==> src/rtl/async_cpu_pkg.sv <==
// Shared types for the async CPU pipeline inter-stage links.
//   hs_in_state_t  : producer-side 4-phase handshake states
//   hs_out_state_t : consumer-side 4-phase handshake states
package async_cpu_pkg;

  typedef enum logic {
    IN_IDLE = 1'b0,
    IN_ACK  = 1'b1
  } hs_in_state_t;

  typedef enum logic [1:0] {
    OUT_IDLE = 2'd0,
    OUT_REQ  = 2'd1,
    OUT_WAIT = 2'd2
  } hs_out_state_t;

endpackage

==> src/rtl/hs_fifo_mem.sv <==
// Storage for hs_stage_buffer: circular array with registered occupancy flags.
//   clk, rst (sync, active-low)
//   push/wdata : write wdata at the write pointer
//   pop/rdata  : rdata always shows the entry at the read pointer; pop advances it
//   clr        : empties the queue (pointers and count to zero), overrides push/pop
//   count/full/empty : registered occupancy
module hs_fifo_mem #(
  parameter int WIDTH = 16,
  parameter int DEPTH = 4
) (
  input  logic                         clk,
  input  logic                         rst,
  input  logic                         push,
  input  logic                         pop,
  input  logic                         clr,
  input  logic [WIDTH-1:0]             wdata,
  output logic [WIDTH-1:0]             rdata,
  output logic [$clog2(DEPTH+1)-1:0]   count,
  output logic                         full,
  output logic                         empty
);

  localparam int AW = $clog2(DEPTH);
  localparam int CW = $clog2(DEPTH+1);

  logic [WIDTH-1:0] mem_q [DEPTH];
  logic [AW-1:0]    wr_ptr_q, wr_ptr_d;
  logic [AW-1:0]    rd_ptr_q, rd_ptr_d;
  logic [CW-1:0]    count_q, count_d;
  logic             full_q, full_d;
  logic             empty_q, empty_d;

  // DEPTH is a power of two, so pointer wrap is the natural overflow.
  always_comb begin
    wr_ptr_d = wr_ptr_q;
    rd_ptr_d = rd_ptr_q;
    count_d  = count_q;
    if (clr) begin
      wr_ptr_d = '0;
      rd_ptr_d = '0;
      count_d  = '0;
    end else begin
      if (push) wr_ptr_d = wr_ptr_q + AW'(1);
      if (pop)  rd_ptr_d = rd_ptr_q + AW'(1);
      if (push && !pop)      count_d = count_q + CW'(1);
      else if (!push && pop) count_d = count_q - CW'(1);
    end
    full_d  = (count_d == CW'(DEPTH));
    empty_d = (count_d == '0);
  end

  always_ff @(posedge clk) begin
    if (!rst) begin
      wr_ptr_q <= '0;
      rd_ptr_q <= '0;
      count_q  <= '0;
      full_q   <= 1'b0;
      empty_q  <= 1'b1;
    end else begin
      wr_ptr_q <= wr_ptr_d;
      rd_ptr_q <= rd_ptr_d;
      count_q  <= count_d;
      full_q   <= full_d;
      empty_q  <= empty_d;
    end
  end

  // Payload storage carries no reset; only the pointers qualify it.
  always_ff @(posedge clk) begin
    if (push && !clr) mem_q[wr_ptr_q] <= wdata;
  end

  assign rdata = mem_q[rd_ptr_q];
  assign count = count_q;
  assign full  = full_q;
  assign empty = empty_q;

endmodule

==> src/rtl/hs_stage_buffer.sv <==
// Elastic inter-stage buffer between 4-phase req/ack channels (IF->ID, ID->ALU, ALU->WB).
//   clk, rst (sync, active-low), flush (sync discard of queued/in-flight words)
//   in_req/in_data/in_ack    : producer channel
//   out_req/out_data/out_ack : consumer channel, out_data registered
//   count/full/empty         : stored entries, not counting the word on out_data
module hs_stage_buffer
  import async_cpu_pkg::*;
#(
  parameter int WIDTH = 16,
  parameter int DEPTH = 4
) (
  input  logic                       clk,
  input  logic                       rst,
  input  logic                       flush,
  input  logic                       in_req,
  input  logic [WIDTH-1:0]           in_data,
  output logic                       in_ack,
  output logic                       out_req,
  output logic [WIDTH-1:0]           out_data,
  input  logic                       out_ack,
  output logic [$clog2(DEPTH+1)-1:0] count,
  output logic                       full,
  output logic                       empty
);

  hs_in_state_t     in_state_q, in_state_d;
  hs_out_state_t    out_state_q, out_state_d;
  logic [WIDTH-1:0] out_data_q, out_data_d;
  logic             push, pop;
  logic [WIDTH-1:0] rdata;
  logic             fifo_full, fifo_empty;

  hs_fifo_mem #(.WIDTH(WIDTH), .DEPTH(DEPTH)) u_mem (
    .clk   (clk),
    .rst   (rst),
    .push  (push),
    .pop   (pop),
    .clr   (flush),
    .wdata (in_data),
    .rdata (rdata),
    .count (count),
    .full  (fifo_full),
    .empty (fifo_empty)
  );

  // Producer side. During flush a pending request is still acknowledged so
  // the producer's handshake completes, but the word is dropped.
  always_comb begin
    in_state_d = in_state_q;
    push       = 1'b0;
    case (in_state_q)
      IN_IDLE: begin
        if (in_req) begin
          if (flush) begin
            in_state_d = IN_ACK;
          end else if (!fifo_full) begin
            push       = 1'b1;
            in_state_d = IN_ACK;
          end
        end
      end
      IN_ACK: begin
        if (!in_req) in_state_d = IN_IDLE;
      end
      default: in_state_d = IN_IDLE;
    endcase
  end

  // Consumer side. Flush withdraws a presented word by moving to OUT_WAIT,
  // which still waits for out_ack low before the next issue.
  always_comb begin
    out_state_d = out_state_q;
    out_data_d  = out_data_q;
    pop         = 1'b0;
    case (out_state_q)
      OUT_IDLE: begin
        if (!fifo_empty && !flush) begin
          pop         = 1'b1;
          out_data_d  = rdata;
          out_state_d = OUT_REQ;
        end
      end
      OUT_REQ: begin
        if (flush || out_ack) out_state_d = OUT_WAIT;
      end
      OUT_WAIT: begin
        if (!out_ack) out_state_d = OUT_IDLE;
      end
      default: out_state_d = OUT_IDLE;
    endcase
  end

  always_ff @(posedge clk) begin
    if (!rst) begin
      in_state_q  <= IN_IDLE;
      out_state_q <= OUT_IDLE;
      out_data_q  <= '0;
    end else begin
      in_state_q  <= in_state_d;
      out_state_q <= out_state_d;
      out_data_q  <= out_data_d;
    end
  end

  assign in_ack   = (in_state_q == IN_ACK);
  assign out_req  = (out_state_q == OUT_REQ);
  assign out_data = out_data_q;
  assign full     = fifo_full;
  assign empty    = fifo_empty;

  // The producer may only withdraw its request once it has been acknowledged.
  a_in_req_held: assert property (@(posedge clk) disable iff (!rst)
    $fell(in_req) |-> in_ack);

  // The storage is never written while full.
  a_no_overflow: assert property (@(posedge clk) disable iff (!rst)
    push |-> !fifo_full);

endmodule

==> config.mk <==
export PLATFORM = asap7
export DESIGN_NAME = hs_stage_buffer
export DESIGN_NICKNAME = d
export VERILOG_FILES = /design/src/rtl/async_cpu_pkg.sv /design/src/rtl/hs_fifo_mem.sv /design/src/rtl/hs_stage_buffer.sv
export SDC_FILE = /design/constraint.sdc
export NUM_CORES = 1
export LEC_CHECK = 0
export ABC_AREA = 1
export CAP_MARGIN = 20
export CORE_MARGIN = 1
export CORE_UTILIZATION = 55
export CORNER = BC
export DETAILED_ROUTE_END_ITERATION = 16
export DONT_BUFFER_PORTS = 1
export GPL_ROUTABILITY_DRIVEN = 1
export PLACE_DENSITY = 0.82
export SETUP_SLACK_MARGIN = 5.0
export SYNTH_ARGS = -nofsm -noshare
export SYNTH_HDL_FRONTEND = slang
export SYNTH_SLANG_ARGS = --single-unit
==> constraint.sdc <==
# times in ps, capacitances in fF
create_clock -name clk -period 240 [get_ports clk]
set_clock_uncertainty 10 [all_clocks]
set_input_delay 48 -clock clk [delete_from_list [all_inputs] [get_ports clk]]
set_output_delay 48 -clock clk [all_outputs]
set_load 5 [all_outputs]
## Word-level counts from Yosys, hierarchy flattened

Memory sizes are Yosys's and may differ from the RTL's. A register that Yosys moved wholly into a read port is not among the register bits.
Cells that the tools add are included.

- Add/sub/neg operators: 4
- $mul: 0
- Divide/modulo/power cells: 0
- Magnitude comparators: 0
- Eq/ne operators: 6
- Shift operators: 0
- Muxes and demuxes: 19
- Bitwise operators: 2
- Reduce and logical (&&, ||, !) cells: 15

Operator list:

| operator | number |
|---|---|
| 2-to-1 mux 1 bit | 11 |
| 2-to-1 mux 3 bit | 3 |
| 2-to-1 mux 2 bit | 3 |
| one-hot mux 2 bit (3 select lines) | 1 |
| logical NOT 1 bit | 5 |
| adder 2 x 1 -> 2 bit (second input constant) | 2 |
| logical AND 1 bit | 4 |
| != test 2 bit (second input constant) | 2 |
| adder 3 x 1 -> 3 bit (second input constant) | 1 |
| equality test 3 bit (second input constant) | 1 |
| logical NOT 3 bit | 1 |
| AND reduction 3 bit | 1 |
| subtractor 3 x 1 -> 3 bit (second input constant) | 1 |
| equality test 2 x 1 -> 1 bit (second input constant) | 1 |
| equality test 2 bit (second input constant) | 1 |
| logical NOT 2 bit | 1 |
| != test 2 x 1 -> 1 bit (second input constant) | 1 |
| NOT 1 bit | 2 |
| one-hot mux 1 bit (2 select lines) | 1 |
| AND reduction 2 bit | 1 |
| OR reduction 2 bit | 1 |
| logical OR 1 bit | 1 |

- Register bits: 12
- Latch bits: 0
- Bits in writable memories: 64
- Memory bits (read-only): 0
- Input port bits: 21
- Output and inout bits: 23
- Word-level logic and storage cells: 54
- Memories kept: 1

Memory list:

| name | depth | bits a word | read ports | clocked after memory_dff | write ports | line | source |
|---|---|---|---|---|---|---|---|
| u_mem.mem_q | 4 | 16 | 1 | 1 | 1 | hs_fifo_mem.sv:26 | `logic [WIDTH-1:0] mem_q [DEPTH];` |

## Longest topological paths before layout

Gate-level depths: netlist (run 1).

- Word-level depth: 10
- Gate-level depth with buffers: 9
- Depth with buffers taken out: 9

## Hierarchy

Synthesis (run 1) repeated with hierarchy kept, for this count alone.

- Cell total of the unflattened synthesis: 480
- Area total of the unflattened synthesis: 64.239 um2

Modules (own cells, without submodules):

| module | instances | cells each | area each (um2) | sequential area each (um2) |
|---|---|---|---|---|
| hs_fifo_mem | 1 | 369 | 48.828 | 21.870 |
| hs_stage_buffer | 1 | 111 | 15.411 | 5.540 |

## Least setup slack after synthesis (run 1)

Ideal clock, no wire load.

- Path kind: register -> register
- Start point: register in_state_q (netlist: in_ack)
- End point: memory u_mem.mem_q[1][0]
- Library setup time: 15.1 ps
- Arrival: 162.7 ps
- Data required time: 214.9 ps
- Path slack: 52.3 ps
- Cell stages (with the launch flop): 8
- Path buffers: 1
- Clock period less this slack: 187.7 ps
- Path through: DFFHQNx1 INVx3 NOR2x2 NAND2x2 NOR2x2 NAND2x2 BUFx2 OA21x2

- Word-level cells in the longest chain between the ends: 4

Ends and longest elaborated chain:

| item | line | source |
|---|---|---|
| start, declared | hs_stage_buffer.sv:26 | `hs_in_state_t in_state_q, in_state_d;` |
| start signal, assigned | hs_stage_buffer.sv:99 | `in_state_q <= in_state_d;` |
| 2-to-1 mux 1 bit | hs_stage_buffer.sv:51 | `case (in_state_q)` |
| logical AND 1 bit | hs_fifo_mem.sv:70 | `if (push && !clr) mem_q[wr_ptr_q] <= wdata;` |
| 2-to-1 mux 1 bit | hs_fifo_mem.sv:70 |  |
| 2-to-1 mux 1 bit (not written as such) | hs_fifo_mem.sv:70 |  |
| end, declared | hs_fifo_mem.sv:26 |  |

No other way between the ends.

## Worst setup path after layout (run 1)

- Start point: register in_state_q (netlist: in_ack)
- End point: memory u_mem.mem_q[3][7]

Same word-level chain as after synthesis.

==> results.ini, run 1 <==
[clocking]
clk_pin_slew_worst_paths_ps = 32
clock-root-buffer = BUFx2
h-tree-depth = 3
clkLatencyLatePin_ps = 50
cts.path.max_buffers = 2
cts_buffers = 9
numClockSinks = 92
postCtsSetupRepairBufs = 0
cts_tree = done

[power_and_ir_drop]
ir_drop_mv = 8.50
internal-power_w = 0.000953
pwr-share-comb = 0.192
p_leak_nw = 42.5
powerDensity_nw_per_um2 = 19400
clockPowerShare = 0.281
p_sw_w = 0.000342
pwr-share-seq = 0.527
p_sw_frac = 0.264

[yosys]
synthCells = 484
synth_seq_area_share = 0.434
synth_xor_area_frac = 0.0106
synth_comb_area_leader = compound AO/OA/AOI/OAI gates
syn-num-nets = 505
synth_compound_area_frac = 0.260
yosys.area.top_type_share = 0.434
synth_top_cells_by_area = DFFHQNx1 (43%), OA21x2 (12%), NAND2x1 (9.1%)
ys_ff_latch = 92
ys_types = 26
avgSynthCellArea_um2 = 0.128
synth_area_leader_cell = DFFHQNx1
synth_simple_gate_area_frac = 0.209
yosys_warnings = 1
netlist_area_um2 = 61.8
synth_fa_ha_area_frac = 0

[critical_path]
rr_worst_depth = 7
cpPeakStageDelay_ps = 49
crit_required_ps = 270
rrSetupSlack_ps = 32
r2r_end = u_mem.mem_q[3][7]
crit_fanout = 13
critPathArrivalTime_ps = 238
end_kind = flip-flop
crit_type = reg2reg
crit_path_cell_trace = INVx3, NOR2x2, NAND2x2, NOR2x2, NAND2x2, BUFx6f, OA21x2
cp-start-kind = flip-flop
worst_path_max_delay_cell = DFFHQNx1
timing.rr.start = in_ack

[timing]
fin_crit_sh = 0.865
finalMaxSlewViolations = 0
hold_violations = 0
min_period_ps = 208
setup_viol_count_final = 0
tightest_slew_ps = 80.8
slew_headroom = 0.747
rsz0062_at_grt = false
max_freq_mhz = 4810
fin_setup_tns_ps = 0

[routing]
via_per_inst = 6.61
drt-initial-drc-count = 80
wl_m3_um = 472
first_pass_iters = 2
ant_nets = 0
wl_m2_um = 416
dr_total_vias = 3891
drt_wl_total_um = 1000
wl_per_cell_um = 1.70
wl_m4_um = 71
drc = 0

[placed_design]
hpwl_um = 693
portBuffers = 0
globalplace.congestion = 0.519

[final_layout]
num_antenna_cells = 0
final_util = 0.617
seq_area_um2 = 26.8
area_growth_pct = 7.78
drive_above_1_share = 0.324
multiInputGateArea_um2 = 29.7
fillCellCount = 541
layout.nets = 529

[floorplanning]
start_util = 0.572
core_area_um2 = 108
io_pins = 44
die_w_um = 12.6
row_count = 38
die_area_um2 = 159
die_height_um = 12.6

[worst_hold_path]
min-delay-path-class = in2reg
worstHoldEndpoint = u_mem.mem_q[1][4]
worst_hold_startpoint = in_data[4]
holdPathStages = 3

[global_routing]
grt_max_degree = 33
grt_usage = 0.0805
overflow = 0
grt_pass1_vias = 3717
grt_pass1_wl_um = 1700

[outcome]
status = finished, final reports clean

[run]
cap_violations = 0

-- worst max-delay path: cells and delay by family, from the launching register on --
kind                   cells  cell delay, ps
AND/OR/NAND/NOR            4              77
buffers and inverters      2              40
AO/OA/AOI/OAI              1              18
flip-flops                 1              49
-- per-layer routing --
metal	part of all wire	global-route usage	up-vias
M7	0	0	-
M6	0	0	0
M5	0.040	0.0346	0
M4	0.071	0.0175	38
M3	0.47	0.155	190
M2	0.42	0.188	2068
M1	-	-	1595
-- logic make-up after synthesis --
family | after synthesis
AO/OA/AOI/OAI | 160
AND/OR/NAND/NOR | 138
flip-flops | 92
buffers and inverters | 90
XOR/XNOR | 4
-- power groups by stage --
| stage | registers (W) | clock network, W | logic (W) |
|---|---|---|---|
| 6_report | 0.000683 | 0.000363 | 0.000248 |
| 5_1_grt | 0.000687 | 0.000381 | 0.000260 |
| 4_1_cts | 0.000683 | 0.000365 | 0.000246 |
| 3_5_place_dp | 0.000706 | 0 | 0.000234 |
| 3_3_place_gp | 0.000705 | 0 | 0.000232 |
| 2_1_floorplan | 0.000702 | 0 | 0.000223 |
-- registers in the layout, summed over array words and instances, names as in the netlist --
register	count
in_ack	1
u_mem.mem_q	64
u_mem.wr_ptr_q	2
out_state_q	2
u_mem.empty	1
u_mem.count	3
u_mem.rd_ptr_q	2
u_mem.full	1
out_data	16
-- layout make-up --
cell class / count / area share
Timing Repair Buffer: 40 / 0.0494
Clock buffer: 15 / 0.0256
Inverter: 63 / 0.0427
Multi-Input combinational cell: 302 / 0.445
Sequential cell: 92 / 0.403
Tap cell: 76 / 0.0333
Clock inverter: 1 / 0.00153
-- how the worst max path moves through the flow --
stage                               from           endpoint  cells past startpoint
after CTS                         in_ack  u_mem.mem_q[3][7]                      7
final                             in_ack  u_mem.mem_q[3][7]                      7
after global routing              in_ack  u_mem.mem_q[3][7]                      7
after global placement            in_ack  u_mem.mem_q[3][6]                      7
after detailed placement  out_state_q[0]        out_data[7]                      6
after floorplan                   in_ack  u_mem.mem_q[1][0]                      7
-- through the flow --
stage               worst slack [ps]  power (W)  instances  instance area (um2)  hold slack, ps
floorplan                       52.3   0.000926        484                 61.8            33.2
global placement                37.5   0.000937        547                 62.9            34.2
detailed placement              34.7   0.000940        547                 62.9            34.0
CTS                             33.9    0.00129        582                 66.1          0.0772
global route                    24.0    0.00133        589                 66.6          0.0803
finish                          32.3    0.00129        589                 66.6            2.54
-- Yosys cell counts (all sizes together) --
library cell  instances
NOR2                 46
XOR2                  4
DFFHQN               92
BUF                  27
OAI22                 4
NAND3                 1
AO21                 56
OA211                 5
AND2                 10
NOR3                  2
AND3                  8
OR4                   2
NAND2                69
AOI21                14
OAI21                 6
OA21                 75
INV                  63
-- repair_timing --
| item | CTS | global route |
|---|---|---|
| hold buffers | 19 | 7 |
| hold endpoints to repair | 52 | 12 |
| gates resized for setup | 0 | 0 |
-- cells in the final DEF (no fill, tap or decap), types with 2 or more instances in the layout --
cell type,n
XOR2x2,3
INVx3,2
INVx2,2
BUFx2,37
INVx1,59
OR4x2,2
OA21x2,75
BUFx4f,2
AO21x1,55
NOR2x2,5
AOI21x1,14
BUFx6f,3
NOR3x1,2
NOR2x1,41
DFFHQNx1,92
AND3x1,8
OAI22x1,4
NAND2x2,5
OA211x2,5
BUFx3,11
NAND2x1,64
OAI21x1,6
AND2x2,10
Power figures use the tool's default switching activity.
==> inputs of run 2 (changes only) <==
--- a/config.mk
+++ b/config.mk
@@ -17,4 +17,6 @@
 export SETUP_SLACK_MARGIN = 5.0
 export SYNTH_ARGS = -nofsm -noshare
 export SYNTH_HDL_FRONTEND = slang
+export SYNTH_HIERARCHICAL = 1
+export SYNTH_MINIMUM_KEEP_SIZE = 0
 export SYNTH_SLANG_ARGS = --single-unit
==> run 2 against run 1 <==
- die area up 3.3%
- core utilization fell by 0.92 points
- largest cell class unchanged
- critical endpoint is now u_mem/mem_q[2][15]
- fmax decreased by 8.3%
- cell area up 3.2%
- highest routed layer unchanged
- clock power is 19% higher
==> results.ini, run 2 <==
[outcome]
status = finished, final reports clean

[yosys]
syn-num-nets = 501  ; -0.79%
async_flop_share = 0  ; unchanged
ys_types = 25  ; -3.8%
netlist_area_um2 = 64.2  ; +3.9%
synth_flop_cell = DFFHQNx1
synth_seq_area_share = 0.427  ; -0.00717
synth_most_common_cell = NAND2x1
ys_ff_latch = 94  ; +2.2%
yosys.area.top_type_share = 0.427  ; -0.00717
avgSynthCellArea_um2 = 0.134  ; +4.8%
synthCells = 480  ; -0.83%
yosys_warnings = 33  ; +32
netlist_top_cells_count = NAND2x1 (95), DFFHQNx1 (94), OA21x2 (66)
synth_top_cells_by_area = DFFHQNx1 (43%), NAND2x1 (13%), OA21x2 (10%)
synth_area_leader_cell = DFFHQNx1

[floorplanning]
die_area_um2 = 164  ; +3.3%
start_util = 0.568  ; -0.00463
io_pins = 44  ; unchanged
die_height_um = 12.8  ; +1.6%
die_w_um = 12.8  ; +1.6%
core_area_um2 = 113  ; +4.7%
row_count = 39  ; +2.6%

[routing]
ant_nets = 0  ; unchanged
drt_wl_total_um = 1010  ; +1.3%
dr_total_vias = 3915  ; +0.62%
via_per_inst = 6.74  ; +2.0%
drc = 0  ; unchanged
wl_per_cell_um = 1.75  ; +2.7%
first_pass_iters = 3  ; +1
drt-initial-drc-count = 74  ; -7.5%

[timing]
max_freq_mhz = 4420  ; -8.3%
fin_crit_sh = 0.944  ; +0.0782
setup_viol_count_final = 0  ; unchanged
slew_headroom = 0.505  ; -0.243
hold_violations = 0  ; unchanged
finalMaxSlewViolations = 0  ; unchanged
fin_setup_tns_ps = 0  ; unchanged
tightest_slew_ps = 159  ; +77.7 ps
min_period_ps = 226  ; +18.8 ps
rsz0062_at_grt = false

[critical_path]
crit_required_ps = 271  ; about the same
timing.rr.start = in_ack
crit_type = reg2reg
cpLargestDelayFamily = simple AND/OR/NAND/NOR gates
cpPeakStageDelay_ps = 38  ; -10 ps
r2r_end = u_mem/mem_q[2][15]
critPathArrivalTime_ps = 257  ; +19 ps
cp_num_buf_inv = 3  ; +1
cp-start-kind = flip-flop
rrSetupSlack_ps = 14  ; -19 ps
worst_path_max_delay_cell = DFFHQNx1
crit_fanout = 32  ; +19
rr_worst_depth = 8  ; +1
crit_path_cell_trace = INVx1, NOR2x1, AND3x1, INVx4, OR4x2, BUFx6f, NAND2x1, OA21x2
end_kind = flip-flop

[final_layout]
seq_area_um2 = 27.4  ; +2.2%
finalInstanceArea_um2 = 68.8  ; +3.2%
layout_commonest_cell = NAND2x1
mostFrequentLayoutCells = NAND2x1 (95), DFFHQNx1 (94), OA21x2 (66)
num_antenna_cells = 0  ; unchanged
largest_reg_flops = 64  ; unchanged
multiInputGateArea_um2 = 32.1  ; +8.1%
layout.nets = 519  ; -1.9%
area_growth_pct = 7.04
drive_above_1_share = 0.270  ; -0.0532
regMostFlops = u_mem/mem_q
fillCellCount = 592  ; +9.4%

[placed_design]
hpwl_um = 695  ; +0.26%
globalplace.congestion = 0.544  ; +4.9%
portBuffers = 0  ; unchanged
place_area_um2 = 65.0  ; +3.3%

[global_routing]
gr-max-usage-layer = M2
grt_usage = 0.0790  ; -0.00149
overflow = 0  ; unchanged
use_m4 = 0.0272  ; +0.00970
grt_pass1_wl_um = 1720  ; +1.0%
grt_pass1_vias = 3725  ; +0.22%
grt_max_degree = 33  ; unchanged
use_m3 = 0.149  ; -0.00600
gr-usage-m2 = 0.187  ; -0.000745

[worst_hold_path]
worstHoldEndpoint = u_mem/count[0]
min-delay-path-class = in2reg
worst_hold_startpoint = rst
holdPathStages = 2  ; -1

[clocking]
cts_buffers = 9  ; unchanged
clock-root-buffer = BUFx4
cts.path.max_buffers = 2  ; unchanged
clkLatencyLatePin_ps = 49  ; about the same
cts_tree = done
clk_pin_slew_worst_paths_ps = 21  ; -11 ps
h-tree-depth = 3  ; unchanged
numClockSinks = 94  ; +2.2%

[run]
cap_violations = 0  ; unchanged

[power_and_ir_drop]
p_leak_nw = 44.9  ; +5.7%
ir_drop_mv = 7.57  ; -11%
powerDensity_nw_per_um2 = 19900  ; +2.5%

==> run 2: cell types whose count changed in the layout (fill, tap and decap cells not counted), sizes merged, moves of 13 or more <==
cell / change
NAND2: +29
NOR2: -25
INV: -21
NAND3: +16
OAI21: +13
==> run 2: kinds of logic (layout without fill, tap and decap cells) <==
| family | Yosys count | in the layout | share of synthesized area |
|---|---|---|---|
| AND/OR/NAND/NOR | 144 | 144 | 0.222 |
| AO/OA/AOI/OAI | 173 | 173 | 0.270 |
| buffers and inverters | 66 | 89 | 0.0742 |
| XOR/XNOR | 3 | 3 | 0.00749 |
| flip-flops | 94 | 94 | 0.427 |
==> run 2: final cells by class <==
class | count | share of cell area
inverter | 38 | 0.0271
tap | 78 | 0.0331
timing repair buffer | 35 | 0.0426
clock inverter | 5 | 0.00615
multi-input combinational | 320 | 0.466
clock buffer | 11 | 0.0261
sequential | 94 | 0.399
==> run 2: stage by stage <==
stage	cells	hold slack, ps	util	total power [W]	setup slack (ps)
floorplan	480	33.3	-	0.000935	5.63
global placement	544	34.1	0.575	0.000946	18.5
detailed placement	544	34.2	0.575	0.000948	16.6
CTS	581	1.00	0.608	0.00137	22.3
global route	581	0.716	0.608	0.00140	10.4
finish	581	3.22	0.608	0.00137	13.5
==> run 2: worst max-delay path by stage <==
stage                      start                  to  cells past startpoint
after floorplan            flush          u_mem/full                     12
after global placement     flush  u_mem/mem_q[0][11]                      7
after detailed placement   flush   u_mem/mem_q[2][3]                      7
after CTS                 in_ack  u_mem/mem_q[0][12]                      8
after global routing      in_ack  u_mem/mem_q[0][12]                      8
final                     in_ack  u_mem/mem_q[2][15]                      8
==> run 2: routing by layer <==
layer	wire length, um	up-vias
M4	74	32
M7	0	-
M1	-	1612
M5	32	0
M3	466	143
M6	0	0
M2	441	2128
==> run 2: worst register-to-register path: cells and delay by family (launching register included) <==
kind	cells	stage delay [ps]
buffers and inverters	3	44
flip-flops	1	38
AND/OR/NAND/NOR	4	109
AO/OA/AOI/OAI	1	17
==> run 2: report_power, final <==
| group | switching, W | leakage (nW) | total, W | internal, W |
|---|---|---|---|---|
| Combinational | 0.000129 | 29.8 | 0.000248 | 0.000119 |
| Clock | 0.000218 | 1.91 | 0.000432 | 0.000214 |
| Sequential | 0.0000299 | 13.2 | 0.000690 | 0.000660 |
==> run 2: timing repair <==
| action | in CTS | in global routing |
|---|---|---|
| gates resized for setup | 0 | 0 |
| endpoints found under the hold margin | 68 | 0 |
| hold buffers | 21 | 0 |
| setup buffers | 0 | 0 |
==> inputs of run 3 (changes only) <==
==> constraint.sdc (replaced) <==
# times in ps, capacitances in fF
create_clock -name clk -period 270 [get_ports clk]
set_clock_uncertainty 10 [all_clocks]
set_input_delay 54 -clock clk [delete_from_list [all_inputs] [get_ports clk]]
set_output_delay 54 -clock clk [all_outputs]
set_load 5 [all_outputs]
==> run 3 against run 2 <==
- sequential power fell by 11%
- core utilization grew 0.10 points
- via count down 0.15%
- fmax decreased by 1.6%
- clock power decreased by 7.4%
- non-clock buffer count shrank 3
- global-route usage is essentially flat
==> results.ini, run 3 (synthesis gave the netlist of run 2 again) <==
[timing]
min_period_ps = 230  ; +3.72 ps
finalMaxSlewViolations = 0  ; unchanged
max_freq_mhz = 4340  ; -1.6%
slew_headroom = 0.503  ; -0.00115
setup_viol_count_final = 0  ; unchanged
setup_ws_ps = 39.8  ; +26.3 ps
fin_setup_tns_ps = 0  ; unchanged
fin_crit_sh = 0.853  ; -0.0911
hold_violations = 0  ; unchanged
tightest_slew_ps = 159  ; +0.367 ps
rsz0062_at_grt = false

[floorplanning]
row_count = 39  ; unchanged
die_area_um2 = 164  ; unchanged
core_area_um2 = 113  ; unchanged
die_w_um = 12.8  ; unchanged
io_pins = 44  ; unchanged
start_util = 0.568  ; unchanged
die_height_um = 12.8  ; unchanged

[final_layout]
num_antenna_cells = 0  ; unchanged
largest_reg_flops = 64  ; unchanged
mostFrequentLayoutCells = NAND2x1 (95), DFFHQNx1 (94), OA21x2 (66)
area_growth_pct = 7.22
layout.nets = 516  ; -0.58%
regMostFlops = u_mem/mem_q
layout_commonest_cell = NAND2x1
drive_above_1_share = 0.262  ; -0.00838

[clocking]
cts.path.max_buffers = 2  ; unchanged
cts_buffers = 9  ; unchanged
h-tree-depth = 3  ; unchanged
clock-root-buffer = BUFx4
numClockSinks = 94  ; unchanged
clk_pin_slew_worst_paths_ps = 22  ; about the same
clkLatencyLatePin_ps = 49  ; about the same
cts_tree = done

[power_and_ir_drop]
ir_drop_mv = 7.38  ; -2.5%
p_sw_w = 0.000335  ; -11%
pwr-share-seq = 0.498  ; -0.005
p_leak_nw = 44.7  ; -0.40%
pwr-share-comb = 0.178  ; -0.003
internal-power_w = 0.000897  ; -9.7%
clockPowerShare = 0.325  ; +0.010
powerDensity_nw_per_um2 = 17900  ; -10%
total_power_w = 0.00123  ; -10%
p_sw_frac = 0.272  ; -0.00347

[routing]
dr_total_vias = 3909  ; -0.15%
ant_nets = 0  ; unchanged
drc = 0  ; unchanged
via_per_inst = 6.76  ; +0.36%
wl_m4_um = 79  ; +6.8%
first_pass_iters = 3  ; unchanged
wl_m3_um = 465  ; -0.21%
drt_wl_total_um = 1020  ; +0.39%
wl_per_cell_um = 1.76  ; +0.92%
wl_m2_um = 433  ; -1.8%
drt-initial-drc-count = 97  ; +31%

[worst_hold_path]
min-delay-path-class = in2reg
worst_hold_startpoint = flush

[placed_design]
hpwl_um = 703  ; +1.1%
globalplace.congestion = 0.525  ; -3.6%
dpl_worst_slack_ps = 30.9  ; +14.3 ps
portBuffers = 0  ; unchanged

[critical_path]
end_kind = flip-flop
rrSetupSlack_ps = 40  ; +26 ps
cp-start-kind = flip-flop
crit_fanout = 19  ; -41%
r2r_end = u_mem/mem_q[2][6]
crit_end = u_mem/mem_q[2][6]
crit_type = reg2reg
cp-startpoint = in_ack
rr_worst_depth = 8  ; unchanged
timing.rr.start = in_ack
critPathArrivalTime_ps = 261  ; +4 ps
crit_required_ps = 301  ; +30 ps

[global_routing]
grt_max_degree = 33  ; unchanged
grt_pass1_vias = 3514  ; -5.7%
grt_usage = 0.0794  ; +0.000417
grt_pass1_wl_um = 1690  ; -1.2%
overflow = 0  ; unchanged

[outcome]
status = finished, final reports clean

[run]
cap_violations = 0  ; unchanged

## run 3: area by class of cell
cell class,instances,area [um2]
fill,558,44.3
multi-input combinational,320,32.1
sequential,94,27.4
timing repair buffer,32,2.74
tap,78,2.27
clock buffer,13,2.03
inverter,38,1.84
clock inverter,3,0.525
## run 3: stage by stage
step	hold WS, ps	util	instances	instance area, um2
final	2.58	0.609	578	68.9
after global routing	0.507	0.609	578	68.9
after CTS	1.49	0.609	578	68.9
after detailed placement	34.1	0.573	542	64.9
after global placement	34.2	0.573	542	64.9
after floorplan	33.3	-	480	64.2
## run 3: metal layers
| layer | vias to the layer above | track usage | share of wire |
|---|---|---|---|
| M1 | 1606 | - | - |
| M2 | 2083 | 0.197 | 0.43 |
| M3 | 183 | 0.141 | 0.46 |
| M4 | 37 | 0.0214 | 0.078 |
| M5 | 0 | 0.0324 | 0.039 |
| M6 | 0 | 0 | 0 |
| M7 | - | 0 | 0 |
## run 3: repair_timing
action	in CTS	in global routing
endpoints found under the hold margin	67	0
resized for setup	0	0
hold buffers	20	0
setup buffers	0	0
## run 3: how the worst min path moves through the flow
stage	end	slack [ps]	depth (start not counted)
6_report	out_state_q[0]	3	3
3_3_place_gp	u_mem/mem_q[3][8]	34	2
3_5_place_dp	u_mem/mem_q[3][0]	34	2
4_1_cts	out_state_q[0]	1	3
2_1_floorplan	u_mem/mem_q[3][0]	33	2
5_1_grt	in_ack	0.5	2
## run 3: critical path, stage by stage, from the launching register on
cell and delay (ps):
DFFHQNx1 38, INVx1 10, NOR2x1 11, AND3x1 37, INVx4 13, OR4x2 43
BUFx6f 25, NAND2x1 12, OA21x2 17
## run 3: power by group through the flow
stage | sequential [W] | clock, W | combinational (W)
CTS | 0.000613 | 0.000402 | 0.000219
global placement | 0.000634 | 0 | 0.000205
global route | 0.000615 | 0.000418 | 0.000229
floorplan | 0.000633 | 0 | 0.000198
detailed placement | 0.000635 | 0 | 0.000207
finish | 0.000613 | 0.000400 | 0.000219
